==> config.mk <==
export PLATFORM = ihp-sg13g2
export DESIGN_NAME = fetch_stage
export DESIGN_NICKNAME = d
export VERILOG_FILES = /design/src/rtl/fetch_stage_pkg.sv /design/src/rtl/fetch_stage_if_id_reg.sv /design/src/rtl/fetch_stage.sv
export SDC_FILE = /design/constraint.sdc
export NUM_CORES = 1
export LEC_CHECK = 0
export BUFFER_PORTS_ARGS = -buffer_cell sg13g2_buf_2
export CORE_ASPECT_RATIO = 0.5
export CORE_MARGIN = 18
export CORE_UTILIZATION = 58
export DETAILED_ROUTE_END_ITERATION = 7
export PLACE_DENSITY = 0.93
export RECOVER_POWER = 25
export SLEW_MARGIN = 5
export SYNTH_ARGS = -nofsm -noshare
export SYNTH_HDL_FRONTEND = slang
export SYNTH_SLANG_ARGS = --single-unit
==> constraint.sdc <==
create_clock -name clk -period 2.6 [get_ports clk]
set_input_delay 0.52 -clock clk [delete_from_list [all_inputs] [get_ports clk]]
set_output_delay 0.52 -clock clk [all_outputs]
set_load 0.02 [all_outputs]
==> src/rtl/fetch_stage_pkg.sv <==
// Shared types and constants for the instruction fetch stage.
package fetch_stage_pkg;

  localparam logic [31:0] DEFAULT_RESET_PC = 32'h0000_0000;

  typedef logic [1:0] fetch_state_t;

  localparam fetch_state_t StReq  = 2'd0;
  localparam fetch_state_t StWait = 2'd1;
  localparam fetch_state_t StHold = 2'd2;

  typedef struct packed {
    logic        valid;
    logic [31:0] instr;
    logic [31:0] pc4;
  } if_id_t;

endpackage

==> src/rtl/fetch_stage_if_id_reg.sv <==
// IF/ID pipeline register plus a one-entry hold buffer for a word that
// arrives while decode is stalled.
module if_id_reg
  import fetch_stage_pkg::*;
(
  input  logic        clk,
  input  logic        rst_n,
  input  logic        flush,
  input  logic        stall,
  input  logic        wr_en,
  input  logic [31:0] wr_instr,
  input  logic [31:0] wr_pc4,
  output logic        valid,
  output logic [31:0] instr,
  output logic [31:0] pc4
);

  // The hold buffer's valid bit doubles as its "full" flag.
  if_id_t entry_q, entry_d, hold_q, hold_d;

  always_comb begin
    entry_d = entry_q;
    hold_d  = hold_q;
    if (flush) begin
      entry_d.valid = 1'b0;
      hold_d.valid  = 1'b0;
    end else if (!stall) begin
      if (hold_q.valid) begin
        entry_d      = hold_q;
        hold_d.valid = 1'b0;
      end else if (wr_en) begin
        entry_d = '{valid: 1'b1, instr: wr_instr, pc4: wr_pc4};
      end else begin
        entry_d.valid = 1'b0;
      end
    end else if (wr_en) begin
      hold_d = '{valid: 1'b1, instr: wr_instr, pc4: wr_pc4};
    end
  end

  always_ff @(posedge clk or negedge rst_n) begin
    if (!rst_n) begin
      entry_q <= '0;
      hold_q  <= '0;
    end else begin
      entry_q <= entry_d;
      hold_q  <= hold_d;
    end
  end

  assign valid = entry_q.valid;
  assign instr = entry_q.instr;
  assign pc4   = entry_q.pc4;

endmodule

==> src/rtl/fetch_stage.sv <==
// Instruction fetch stage: PC, request FSM and branch squash handling.
// Optional FETCH_PERF_CNT_EN adds fetch_count / squash_count outputs.
module fetch_stage
  import fetch_stage_pkg::*;
#(
  parameter logic [31:0] RESET_PC   = DEFAULT_RESET_PC,
  parameter int unsigned WORD_BYTES = 4
) (
  input  logic        clk,
  input  logic        rst_n,
  output logic [31:0] imem_addr,
  output logic        imem_req,
  input  logic        imem_ack,
  input  logic [31:0] imem_rdata,
  input  logic        id_stall,
  input  logic        br_take,
  input  logic [31:0] br_imm_ext,
  output logic        if_id_valid,
  output logic [31:0] if_id_instr,
  output logic [31:0] if_id_pc4,
`ifdef FETCH_PERF_CNT_EN
  output logic [31:0] fetch_count,
  output logic [15:0] squash_count,
`endif
  output logic [15:0] if_id_imm16
);

  localparam logic [31:0] Step = 32'(WORD_BYTES);

  fetch_state_t state_q, state_d;
  logic [31:0]  pc_q, pc_d, sq_target_q, sq_target_d;
  logic         squash_q, squash_d;
  logic         req_en_q;
  logic         ack_v, drop, accept;
  logic [31:0]  br_target, pc_seq;

  assign br_target = if_id_pc4 + (br_imm_ext << 2);
  assign pc_seq    = pc_q + Step;

  // req_en_q keeps the request low for the first cycle after reset release.
  assign imem_req  = req_en_q && (state_q != StHold);
  assign imem_addr = pc_q;
  assign ack_v     = imem_req && imem_ack;
  assign drop      = ack_v && (squash_q || br_take);
  assign accept    = ack_v && !drop;

  always_comb begin
    state_d     = state_q;
    pc_d        = pc_q;
    squash_d    = squash_q;
    sq_target_d = sq_target_q;
    unique case (state_q)
      StReq, StWait: begin
        if (ack_v) begin
          squash_d = 1'b0;
          state_d  = (accept && id_stall) ? StHold : StReq;
          if (br_take) begin
            pc_d = br_target;
          end else if (squash_q) begin
            pc_d = sq_target_q;
          end else begin
            pc_d = pc_seq;
          end
        end else if (imem_req) begin
          // Request already on the bus: it must complete before redirecting.
          state_d = StWait;
          if (br_take) begin
            squash_d    = 1'b1;
            sq_target_d = br_target;
          end
        end
      end
      StHold: begin
        if (br_take) begin
          pc_d    = br_target;
          state_d = StReq;
        end else if (!id_stall) begin
          state_d = StReq;
        end
      end
      default: state_d = StReq;
    endcase
  end

  always_ff @(posedge clk or negedge rst_n) begin
    if (!rst_n) begin
      state_q     <= StReq;
      pc_q        <= RESET_PC;
      squash_q    <= 1'b0;
      sq_target_q <= '0;
      req_en_q    <= 1'b0;
    end else begin
      state_q     <= state_d;
      pc_q        <= pc_d;
      squash_q    <= squash_d;
      sq_target_q <= sq_target_d;
      req_en_q    <= 1'b1;
    end
  end

  if_id_reg u_if_id (
    .clk      (clk),
    .rst_n    (rst_n),
    .flush    (br_take),
    .stall    (id_stall),
    .wr_en    (accept),
    .wr_instr (imem_rdata),
    .wr_pc4   (pc_seq),
    .valid    (if_id_valid),
    .instr    (if_id_instr),
    .pc4      (if_id_pc4)
  );

  assign if_id_imm16 = if_id_instr[15:0];

`ifdef FETCH_PERF_CNT_EN
  logic        loaded;
  logic [31:0] fetch_count_q;
  logic [15:0] squash_count_q;

  assign loaded = !br_take && !id_stall && ((state_q == StHold) || accept);

  always_ff @(posedge clk or negedge rst_n) begin
    if (!rst_n) begin
      fetch_count_q  <= '0;
      squash_count_q <= '0;
    end else begin
      if (loaded) fetch_count_q <= fetch_count_q + 32'd1;
      if (drop)   squash_count_q <= squash_count_q + 16'd1;
    end
  end

  assign fetch_count  = fetch_count_q;
  assign squash_count = squash_count_q;
`endif

endmodule

# == Yosys cells after proc, flatten, opt, wreduce, memory -nomap -nowiden ==
# Index checks and enable logic that the tools add are counted.
# Widths: inputs -> output; s select.
# totals
reg_bits,198
out_inout_bits,114
word_cells,66
# classes
addsub,2
n_eq_ne,9
mux,22
n_bitwise,3
n_reduce_logical,19
# op_table
cell,n
$mux 65,3
$mux 32,4
$mux 64,1
$pmux 32 s2,1
$add 32x3->32 const B,1
$add 32x32->32,1
$reduce_and 3->1,4
$mux 2,5
$reduce_bool 2->1,4
$mux 1,7
$ne 2x2->1 const B,3
$ne 3x3->1 const B,2
$logic_and 1x1->1,5
$pmux 2 s2,1
$reduce_and 4->1,1
$ne 3x1->1 const B,1
$not 1->1,3
$eq 2x1->1 const B,1
$eq 2x2->1 const B,1
$logic_not 2->1,1
$ne 2x1->1 const B,1
$reduce_and 2->1,1
$reduce_or 2->1,1
$logic_not 1->1,1
$logic_or 1x1->1,1

# == Depth between registers and ports, before layout ==
# Gate-level depths: netlist (run 1).
# logic_depth
word_depth,10
ltp_mapped,16
depth_no_buf,11

# == Cells and area by module ==
# From an unflattened synthesis (run 1), not the netlist that was laid out.
# hier_totals
cells_unflattened,1035
area_unflattened_um2,20238.8
# modules_own_cells
module,n_inst,cells_per_inst,area_per_inst_um2
if_id_reg,1,351,10467.3
fetch_stage,1,684,9771.6

# == Least setup slack after synthesis (run 1) ==
# Ideal clock, no wire load.
# synth_path
kind,register to register
startpoint,register pc_q[2] (netlist: imem_addr[2])
endpoint,register pc_q[31] (netlist: imem_addr[31])
setup_ns,0.128
arrival_ns,2.167
required_time_ns,2.472
slack_ns,0.306
stages_incl_launch_ff,17
synth_period_minus_slack_ns,2.294
path_cell_list,dfrbpq_1 -> buf_8 -> and4_1 -> buf_2 -> and4_2 -> and4_1 -> buf_4 -> and4_1 -> buf_2 -> and4_1 -> and2_1 -> buf_2 -> nand4_1 -> xor2_1 -> a221oi_1 -> nand3_1 -> o21ai_1
# synth_between
elab_chain_cells,5
# synth_rtl
item,line_no,text
from (decl),fetch_stage.sv:31,"logic [31:0] pc_q, pc_d, sq_target_q, sq_target_d;"
from (signal assigned),fetch_stage.sv:94,pc_q <= pc_d;
$add 32x3->32,fetch_stage.sv:38,assign pc_seq = pc_q + Step;
$mux 32,fetch_stage.sv:59,end else if (squash_q) begin
$mux 32,fetch_stage.sv:57,if (br_take) begin
$mux 32,fetch_stage.sv:54,if (ack_v) begin
$pmux 32 s2,fetch_stage.sv:52,unique case (state_q)
# No other way between the ends. The select of a mux whose other input is x is not followed.
# A chain may end at the register's enable or synchronous reset.

# == Final worst setup path (run 1) ==
# layout_path
startpoint,register pc_q[4] (netlist: imem_addr[4])
endpoint,register pc_q[31] (netlist: imem_addr[31])
# The elaborated chain is that of the path after synthesis.

==> results of run 1 <==
-- cells in the final DEF (no fill, tap or decap), drive strengths merged --
cell and instances:
a21o 11, a21oi 128, a221oi 14, a22oi 14, and2 10, and3 3
and4 5, buf 392, dfrbpq 198, inv 36, mux2 56, nand2 185
nand2b 11, nand3 26, nand3b 3, nand4 16, nor2 102, nor2b 41
nor3 10, nor4 3, o21ai 184, or2 11, or4 2, tiehi 1
xnor2 55, xor2 31
-- sequential cells by signal (all words and copies together), names as in the netlist --
name / flops
u_if_id.hold_q: 65
imem_addr: 32
sq_target_q: 32
u_if_id.instr: 32
u_if_id.pc4: 32
state_q: 2
req_en_q: 1
squash_q: 1
u_if_id.valid: 1
-- per-layer routing --
layer	wire (um)	global-route usage [%]	vias to the layer above
Metal3	16900	15.3	742
Metal1	-	-	5003
Metal4	4870	1.57	22
Metal2	24600	33.0	5108
Metal5	178	0	-
-- power by group --
part           switching, W  internal [W]  total [W]
Sequential         0.000653       0.00560    0.00625
Clock              0.000951       0.00183    0.00278
Combinational       0.00213       0.00138    0.00351
-- cell type report --
cell class                      count  area share [%]
Clock buffer                       49            6.43
Clock inverter                      6           0.140
Inverter                           30           0.698
Multi-Input combinational cell    921            38.7
Sequential cell                   198            41.5
Tie cell                            1          0.0310
Timing Repair Buffer              343            12.5
-- worst max-delay path: stages, from the launching register on --
cell      delay [ns]
dfrbpq_1        0.24
and4_1          0.23
and4_2          0.24
and4_1          0.26
and4_1          0.29
and4_1          0.22
and2_1          0.15
nand4_1         0.23
xor2_1          0.17
a221oi_1        0.18
nand3_1         0.11
o21ai_1         0.05
-- per-stage QoR --
stage	setup WS (ns)	instances
2_1_floorplan	0.306	1277
4_1_cts	0.0913	1546
3_3_place_gp	0.0927	1491
3_5_place_dp	0.000216	1491
6_report	0.0917	1548
5_1_grt	0.00481	1548
-- logic make-up (layout without fill, tap and decap cells) --
logic type | count (synthesis) | count (layout) | share of synthesized area [%]
AND/OR/NAND/NOR | 428 | 428 | 17.3
XOR/XNOR | 86 | 86 | 6.24
multiplexers | 56 | 56 | 5.09
buffers and inverters | 157 | 428 | 6.23
flip-flops | 198 | 198 | 48.5
other | 1 | 1 | 0.0363
AO/OA/AOI/OAI | 351 | 351 | 16.6
-- worst paths after layout --
path | from | endpoint | slack (ns)
min in group asynchronous | rst_n | u_if_id.hold_q[2] | 0.74
worst max register to register | imem_addr[4] | imem_addr[31] | 0.09
max in group asynchronous | rst_n | u_if_id.hold_q[39] | 1.11
worst min-delay path | u_if_id.instr[24] | u_if_id.instr[24] | 0.28
worst max-delay path | imem_addr[4] | imem_addr[31] | 0.09
worst min register to register | u_if_id.instr[24] | u_if_id.instr[24] | 0.28
==> reports/qor.csv, run 1 <==
metric;value;unit
Rows;34;
gp weighted congestion;0.533;
Hold WS;0.282;ns
max-slew violation count;0;
CTS root buffer;buf_8;
leakage power;835;nW
PwrDens;536;mW/mm^2
Final Hold Viols;0;
n_taps;0;
Hold Buf Count CTS;0;
CP Capture Type;register;
Critical Path Start Type;register;
largest net degree at the start of global routing;17;
Clock Path Buffers;3;
Yosys top cell area share;48.5;%
dominant cells by area after synthesis;dfrbpq_1 48%, o21ai_1 8.3%, nand2_1 6.7%;
initial DRC count;1097;
number of max-cap violations;0;
Worst Skew;0.00955;ns
GRT overflow;0;
placed wire-length estimate;33800;um
TritonCTS clock tree;built;
core box area;0.0337;sq mm
Storage cell area;0.00970;sq mm
max-fanout violation count;1;
clock sinks;198;
clk slew on worst S/H paths;0.03;ns
drt pass-1 iters;5;
classification of the worst setup path;register to register;
Yosys warning total;1;
vias per cell;7.03;
Final Util;69.5;%
crit path max fanout;5;
CP arrival;2.74;ns
Mapped Nets;1346;
most common cell in the netlist;dfrbpq_1;
worst min path class;register to register;
Placed Area;0.0218;sq mm
die height;167;um
Boundary Pins;183;
RSZ-0062 raised after global routing;no;
first-pass GRT wire length;71800;um
CP required;2.83;ns
total track usage;11.9;%
Num CTS Buffers;49;
area of the multi-input gates;0.00906;sq mm
Synth cell types;33;
post-route minimum period;2.51;ns
Period Utilization, post-route;96.5;%
Syn-to-layout area delta;16.9;%
post-synth top area cell;dfrbpq_1;
Gates resized, CTS repair;0;
Seq/Total Area, Yosys;48.5;%
Relative slew margins;73.0;%
WL/cell;30.1;um
chip width;299;um
status;finished, violations left;
# port buffers;180;
number of H-tree levels;5;
post-route cell area;0.0234;sq mm
Post-Syn Area per Cell;15.7;sq um
vias;10900;
actual slew at the worst max-slew pin;0.677;ns
violated checks;max-fanout violations;
Power Total;0.0125;W
initial antenna violation count;0;
Mapped Area;0.0200;sq mm
Yosys reg bits;198;
Initial Util;59.4;%
nets;1613;
Post-synth top cells;198 x dfrbpq_1, 185 x nand2_1, 184 x o21ai_1;
DRT Wirelength;46600;um
Die Area;0.0500;sq mm
final setup fails;0;
vias in the first global route;10200;
Post-CTS Setup Bufs;0;
Peak VDD IR;7.98;mV
f_max;0.399;GHz
DRC;0;
Filler cells;1439;
Clk Latency, worst-skew pair;0.37;ns
prevailing post-synth register cell;dfrbpq_1;
worst r2r path cells;11;
Setup TNS;0;ns
Mapped Cells;1277;
Diodes inserted;0;
Hold Path Stages;2;
fraction of layout cells with a size suffix above 1;16.4;%
antenna-violating nets left;0;
Note: power is estimated with default switching activity, not from simulation.
==> inputs of run 2 (changes only) <==
CORE_UTILIZATION = 60   (was 58)
PLACE_DENSITY = 0.95   (was 0.93)
SYNTH_HIERARCHICAL = 1   (was default)
clock period = 2.9 ns   (was 2.6 ns; I/O delays follow)
==> run 2 against run 1 <==
The flow still finishes with violations (max-fanout violations). First-iteration DRC count shrank 29%. Die area decreased by 1.9%. Clock skew shrank 0.0024 ns. Register-to-register slack better by 0.097 ns. Largest cell class unchanged. Highest routed layer unchanged.
==> reports/qor.csv, run 2 <==
metric;value;unit;change
area of the multi-input gates;0.00927;sq mm;+2.3%
Biggest register;u_if_id/hold_q;;
crit-path max cell delay;0.31;ns;+0.02 ns
fraction of layout cells with a size suffix above 1;19.4;%;+3.0 points
Relative slew margins;86.3;%;+13 points
initial antenna violation count;0;;unchanged
combinational share of power;28.4;%;+0.4 points
RSZ-0062 raised after global routing;no;;
nets;1358;;-16%
Flop pwr share;49.6;%;-0.2 points
most common cell in the netlist;mux2_1;;
CP cell instances;nand4_1 > nor4_2 > nand4_1 > buf_2 > buf_1 > nor4_1 > and2_1 > nand3_1 > buf_4 > nor3_2 > nand2_1 > xnor2_1 > mux2_1 > mux2_1;;
Worst Skew;0.00712;ns;-0.00243 ns
dominant cells by area after synthesis;dfrbpq_1 48%, mux2_1 22%, xnor2_1 4.7%;;
status;finished, violations left;;
vias in the first global route;8996;;-12%
gp weighted congestion;0.521;;-2.4%
number of H-tree levels;5;;unchanged
CP arrival;2.96;ns;+0.22 ns
placed wire-length estimate;31900;um;-5.5%
drt pass-1 iters;5;;unchanged
Final Hold Viols;0;;unchanged
first-pass GRT wire length;67100;um;-6.5%
vias per cell;7.16;;+1.9%
Peak VDD IR;6.54;mV;-18%
max-slew violation count;0;;unchanged
WL/cell;34.3;um;+14%
classification of the worst setup path;register to register;;
post-route minimum period;2.71;ns;+0.203 ns
PwrDens;493;mW/mm^2;-8.0%
Storage cell area;0.00970;sq mm;unchanged
Mapped Area;0.0202;sq mm;+1.1%
Yosys top cell area share;47.9;%;-0.53 points
P_int;0.00812;W;-7.8%
Hold Buf Count CTS;0;;unchanged
clock sinks;198;;unchanged
die height;166;um;-0.89%
chip width;296;um;-1.0%
Mapped Cells;1035;;-19%
PnR worst setup slack;0.189;ns;+0.0972 ns
total track usage;11.5;%;-0.46 points
Filler cells;1323;;-8.1%
clock power share;22.0;%;-0.2 points
Post-synth top cells;240 x mux2_1, 198 x dfrbpq_1, 81 x nand2_1;;
CP Capture Type;register;;
Yosys warning total;4;;+3
Yosys reg bits;198;;unchanged
Initial Util;60.8;%;+1.3 points
initial DRC count;778;;-29%
commonest non-fill, non-tap cells in the layout;240 x mux2_1, 198 x dfrbpq_1, 179 x buf_2, 103 x buf_1, 81 x nand2_1;;
Num CTS Buffers;49;;unchanged
final setup fails;0;;unchanged
actual slew at the worst max-slew pin;0.344;ns;-0.333 ns
violated checks;max-fanout violations;;
max reg flops;65;;unchanged
largest net degree at the start of global routing;17;;unchanged
prevailing post-synth register cell;dfrbpq_1;;
DRT Wirelength;44400;um;-4.7%
n_taps;0;;unchanged
Reg2Reg Setup Slack;0.19;ns;+0.10 ns
Die Area;0.0491;sq mm;-1.9%
Syn-to-layout area delta;14.0;%;
leakage power;843;nW;+0.96%
total net switching power;0.00326;W;-13%
TritonCTS clock tree;built;;
Mapped Nets;1104;;-18%
vias;9257;;-15%
Clk Latency, worst-skew pair;0.37;ns;about the same
worst min path class;register to register;;
CP required;3.15;ns;+0.32 ns
clk slew on worst S/H paths;0.03;ns;about the same
Clock Path Buffers;3;;unchanged
Rows;34;;unchanged
crit path max-delay cell type;nor4_2;;
number of max-cap violations;0;;unchanged
Period Utilization, post-route;93.5;%;-3.0 points
Synth cell types;38;;+15%
GRT overflow;0;;unchanged
placement-stage worst setup slack;-0.0210;ns;-0.0212 ns
Boundary Pins;183;;unchanged
antenna-violating nets left;0;;unchanged
Seq/Total Area, Yosys;47.9;%;-0.53 points
Post-Syn Area per Cell;19.6;sq um;+25%
max-fanout violation count;1;;unchanged
Critical Path Start Type;register;;
switch share;28.7;%;-1.1 points
crit path max fanout;6;;+1
Diodes inserted;0;;unchanged
post-synth top area cell;dfrbpq_1;;
CTS root buffer;buf_8;;
# port buffers;180;;unchanged
commonest non-fill, non-tap cell in the layout;mux2_1;;
DRC;0;;unchanged
Placed Area;0.0215;sq mm;-1.7%
post-route cell area;0.0231;sq mm;-1.3%
core box area;0.0333;sq mm;-1.1%
f_max;0.369;GHz;-7.5%
[run 2: logic make-up (layout without fill, tap and decap cells)]
group | after synthesis | count (layout) | share of synthesized area, %
and+or+nand+nor | 244 | 244 | 10.5
muxes | 241 | 241 | 21.6
DFF | 198 | 198 | 47.9
AOI/OAI and AO/OA | 151 | 151 | 7.38
buffers and inverters | 113 | 371 | 6.32
xor gates and xnor gates | 87 | 87 | 6.24
other | 1 | 1 | 0.0359
[run 2: power by group through the flow]
| stage | logic (W) | clock network [W] | registers (W) |
|---|---|---|---|
| 4_1_cts | 0.00320 | 0.00250 | 0.00563 |
| 3_5_place_dp | 0.00312 | 0 | 0.00564 |
| 6_report | 0.00323 | 0.00250 | 0.00565 |
| 3_3_place_gp | 0.00296 | 0 | 0.00558 |
| 2_1_floorplan | 0.00194 | 0 | 0.00572 |
| 5_1_grt | 0.00348 | 0.00262 | 0.00574 |
[run 2: worst paths after layout]
path                               start                end  cells past startpoint
min in group asynchronous          rst_n  u_if_id/instr[23]                      1
max in group asynchronous          rst_n    u_if_id/pc4[16]                      4
min reg2reg                u_if_id/valid      u_if_id/valid                      2
max reg2reg                 imem_addr[3]    u_if_id/pc4[27]                     14
min                        u_if_id/valid      u_if_id/valid                      2
max                         imem_addr[3]    u_if_id/pc4[27]                     14
[run 2: final cells by class]
class,instances,area share (%)
clock buffers,49,6.52
multi-input cells,723,40.2
tie cells,1,0.0314
inverters,33,0.786
flip-flops and latches,198,42.0
clock inverters,6,0.142
repair buffers,283,10.3
[run 2: through the flow]
stage	hold slack (ns)	total power, W	utilization [%]	std cells	setup TNS [ns]
floorplan	0.262	0.00767	-	1035	0
finish	0.296	0.0114	69.3	1293	0
global route	0.311	0.0118	69.3	1293	0
detailed placement	0.282	0.00876	64.5	1233	-0.0408
global placement	0.271	0.00854	64.5	1233	0
CTS	0.292	0.0113	69.1	1288	0
[run 2: what timing repair did]
action | 4_1_cts | 5_1_grt
resized for setup | 0 | 2
setup buffers | 0 | 5
endpoints found under the setup margin | 0 | 14
[run 2: critical path, delay by kind of cell, from the launching register on]
family                    cells  cell delay [ns]
xor gates and xnor gates      1             0.15
buffers and inverters         3             0.31
DFF                           1             0.25
muxes                         2             0.26
and+or+nand+nor               8             1.59
[run 2: metal layers]
metal   routed length, um  track usage, %  vias to the layer above  share of wire (%)
Metal5                 29               0                        -              0.065
Metal4               3750           0.763                        9                8.5
Metal3              15800            14.5                      576                 36
Metal2              24800            32.8                     4413                 56
Metal1                  -               -                     4259                  -
==> inputs of run 3 (changes only) <==
BUFFER_PORTS_ARGS = default   (was -buffer_cell sg13g2_buf_2)
DONT_BUFFER_PORTS = 1   (was default)
PLACE_DENSITY = 0.89   (was 0.95)
==> run 3 against run 2 <==
The flow still finishes with violations (max-fanout violations). Sequential cell count is the same. Sequential share of layout area grew 3.7 points. Via count shrank 15%. Die area is the same. Non-clock buffer count shrank 214. Final cell count shrank 17%. Register-to-register slack is essentially flat. First-iteration DRC count shrank 35%. Critical path depth shrank 2. Largest cell class unchanged.
==> reports/qor.csv, run 3 (same netlist as run 2, synthesis figures left out) <==
metric;value;unit;change
Diodes inserted;0;;unchanged
nets;1144;;-16%
Finished Layout Cells;1079;;-17%
Die Area;0.0491;sq mm;unchanged
Period Utilization, post-route;93.8;%;+0.29 points
violated checks;max-fanout violations;;
leakage power;924;nW;+9.6%
gp weighted congestion;0.515;;-1.1%
core box area;0.0333;sq mm;unchanged
chip width;296;um;unchanged
Peak VDD IR;7.53;mV;+15%
post-route cell area;0.0212;sq mm;-8.2%
r2r startpoint;u_if_id/pc4[3];;
number of H-tree levels;5;;unchanged
Worst Setup SP;u_if_id/pc4[3];;
PwrDens;509;mW/mm^2;+3.2%
CP Capture Type;register;;
max reg flops;65;;unchanged
RSZ-0062 raised after global routing;no;;
Hold Path Stages;2;;unchanged
DRT Wirelength;37900;um;-15%
Num CTS Buffers;49;;unchanged
clk slew on worst S/H paths;0.03;ns;about the same
hold endpoint;sq_target_q[16];;
WL/cell;35.1;um;+2.2%
final setup fails;0;;unchanged
Post-CTS Setup Bufs;0;;unchanged
die height;166;um;unchanged
classification of the worst setup path;register to register;;
antenna-violating nets left;0;;unchanged
max-slew violation count;0;;unchanged
TritonCTS clock tree;built;;
Rows;34;;unchanged
WL Metal2;21500;um;-13%
max layer used;Metal5;;
first-pass GRT wire length;57900;um;-14%
Syn-to-layout area delta;4.70;%;
initial DRC count;506;;-35%
number of max-cap violations;0;;unchanged
worst r2r path cells;12;;-2
number of placed cells counting well taps;1024;;-17%
hold path startpoint;sq_target_q[16];;
Clk Latency, worst-skew pair;0.37;ns;about the same
post-route minimum period;2.72;ns;+0.00847 ns
CP arrival;2.95;ns;about the same
Biggest register;u_if_id/hold_q;;
commonest non-fill, non-tap cells in the layout;240 x mux2_1, 198 x dfrbpq_1, 81 x nand2_1, 69 x buf_1, 67 x o21ai_1;;
vias in the first global route;7842;;-13%
status;finished, violations left;;
actual slew at the worst max-slew pin;0.449;ns;+0.104 ns
WL Metal4;1770;um;-53%
Reg2Reg Setup Slack;0.18;ns;about the same
Setup TNS;0;ns;unchanged
max-fanout violation count;1;;unchanged
placed wire-length estimate;27600;um;-14%
Metal3 WL;14600;um;-7.7%
largest net degree at the start of global routing;199;;+182
Worst Skew;0.0112;ns;+0.00406 ns
CP required;3.13;ns;-0.02 ns
Final Util;63.6;%;-5.7 points
Relative slew margins;82.1;%;-4.2 points
CTS root buffer;buf_8;;
commonest non-fill, non-tap cell in the layout;mux2_1;;
drt pass-1 iters;4;;-1
vias per cell;7.31;;+2.1%
Initial Util;60.8;%;unchanged
vias;7886;;-15%
f_max;0.368;GHz;-0.31%
DRC;0;;unchanged
initial antenna violation count;0;;unchanged
fraction of layout cells with a size suffix above 1;6.58;%;-13 points
Critical Path Start Type;register;;
crit path max fanout;7;;+1
Clock Path Buffers;3;;unchanged
worst min path class;register to register;;
total track usage;9.83;%;-1.6 points
GRT overflow;0;;unchanged
Boundary Pins;183;;unchanged
clock sinks;198;;unchanged
# port buffers;0;;-100%
n_taps;0;;unchanged
Final Hold Viols;0;;unchanged
reg2reg end;imem_addr[31];;
Placed Area;0.0196;sq mm;-8.6%
[run 3: power by group]
group | switching, W | total, W | internal, W
Clock | 0.000842 | 0.00249 | 0.00164
Combinational | 0.00118 | 0.00233 | 0.00115
Sequential | 0.000938 | 0.00597 | 0.00503
Total | 0.00296 | 0.0108 | 0.00782
[run 3: through the flow]
stage	total power [W]	worst slack, ns	hold WS [ns]
after global placement	0.00811	0.163	0.273
after global routing	0.0112	0.00356	0.271
after detailed placement	0.00827	0.0690	0.277
after CTS	0.0108	0.142	0.273
final	0.0108	0.181	0.284
after floorplan	0.00767	0.456	0.262
[run 3: worst max-delay path, cell delays in order (launching register included)]
cell and delay [ns]:
dfrbpq_1 0.31, a22oi_1 0.15, o21ai_1 0.17, a21oi_1 0.18, nor4_1 0.23, nor4_2 0.14, a221oi_1 0.30, a22oi_1 0.16
nor2_1 0.18, a221oi_1 0.15, nor4_2 0.29, mux2_2 0.24, o21ai_1 0.08
[run 3: worst max path at each step]
stage,end
after floorplan,imem_addr[31]
after global placement,imem_addr[31]
after detailed placement,imem_addr[31]
after CTS,u_if_id/pc4[29]
after global routing,imem_addr[31]
final,imem_addr[31]
[run 3: metal layers]
metal | vias up | global-route usage (%)
Metal4 | 4 | 0.509
Metal3 | 261 | 13.6
Metal2 | 3798 | 26.8
Metal1 | 3823 | -
Metal5 | - | 0
[run 3: what timing repair did]
item,CTS,global route
resized for setup,0,1
hold endpoints to repair,0,0
hold buffers,0,0
setup endpoints to repair,0,6
[run 3: area by class of cell]
| type | count | area (sq um) |
|---|---|---|
| fillers | 1498 | 12100 |
| flip-flops and latches | 198 | 9700 |
| multi-input cells | 723 | 9260 |
| clock buffers | 49 | 1500 |
| repair buffers | 69 | 501 |
| inverters | 33 | 181 |
| clock inverters | 6 | 32.7 |
| tie cells | 1 | 7.26 |
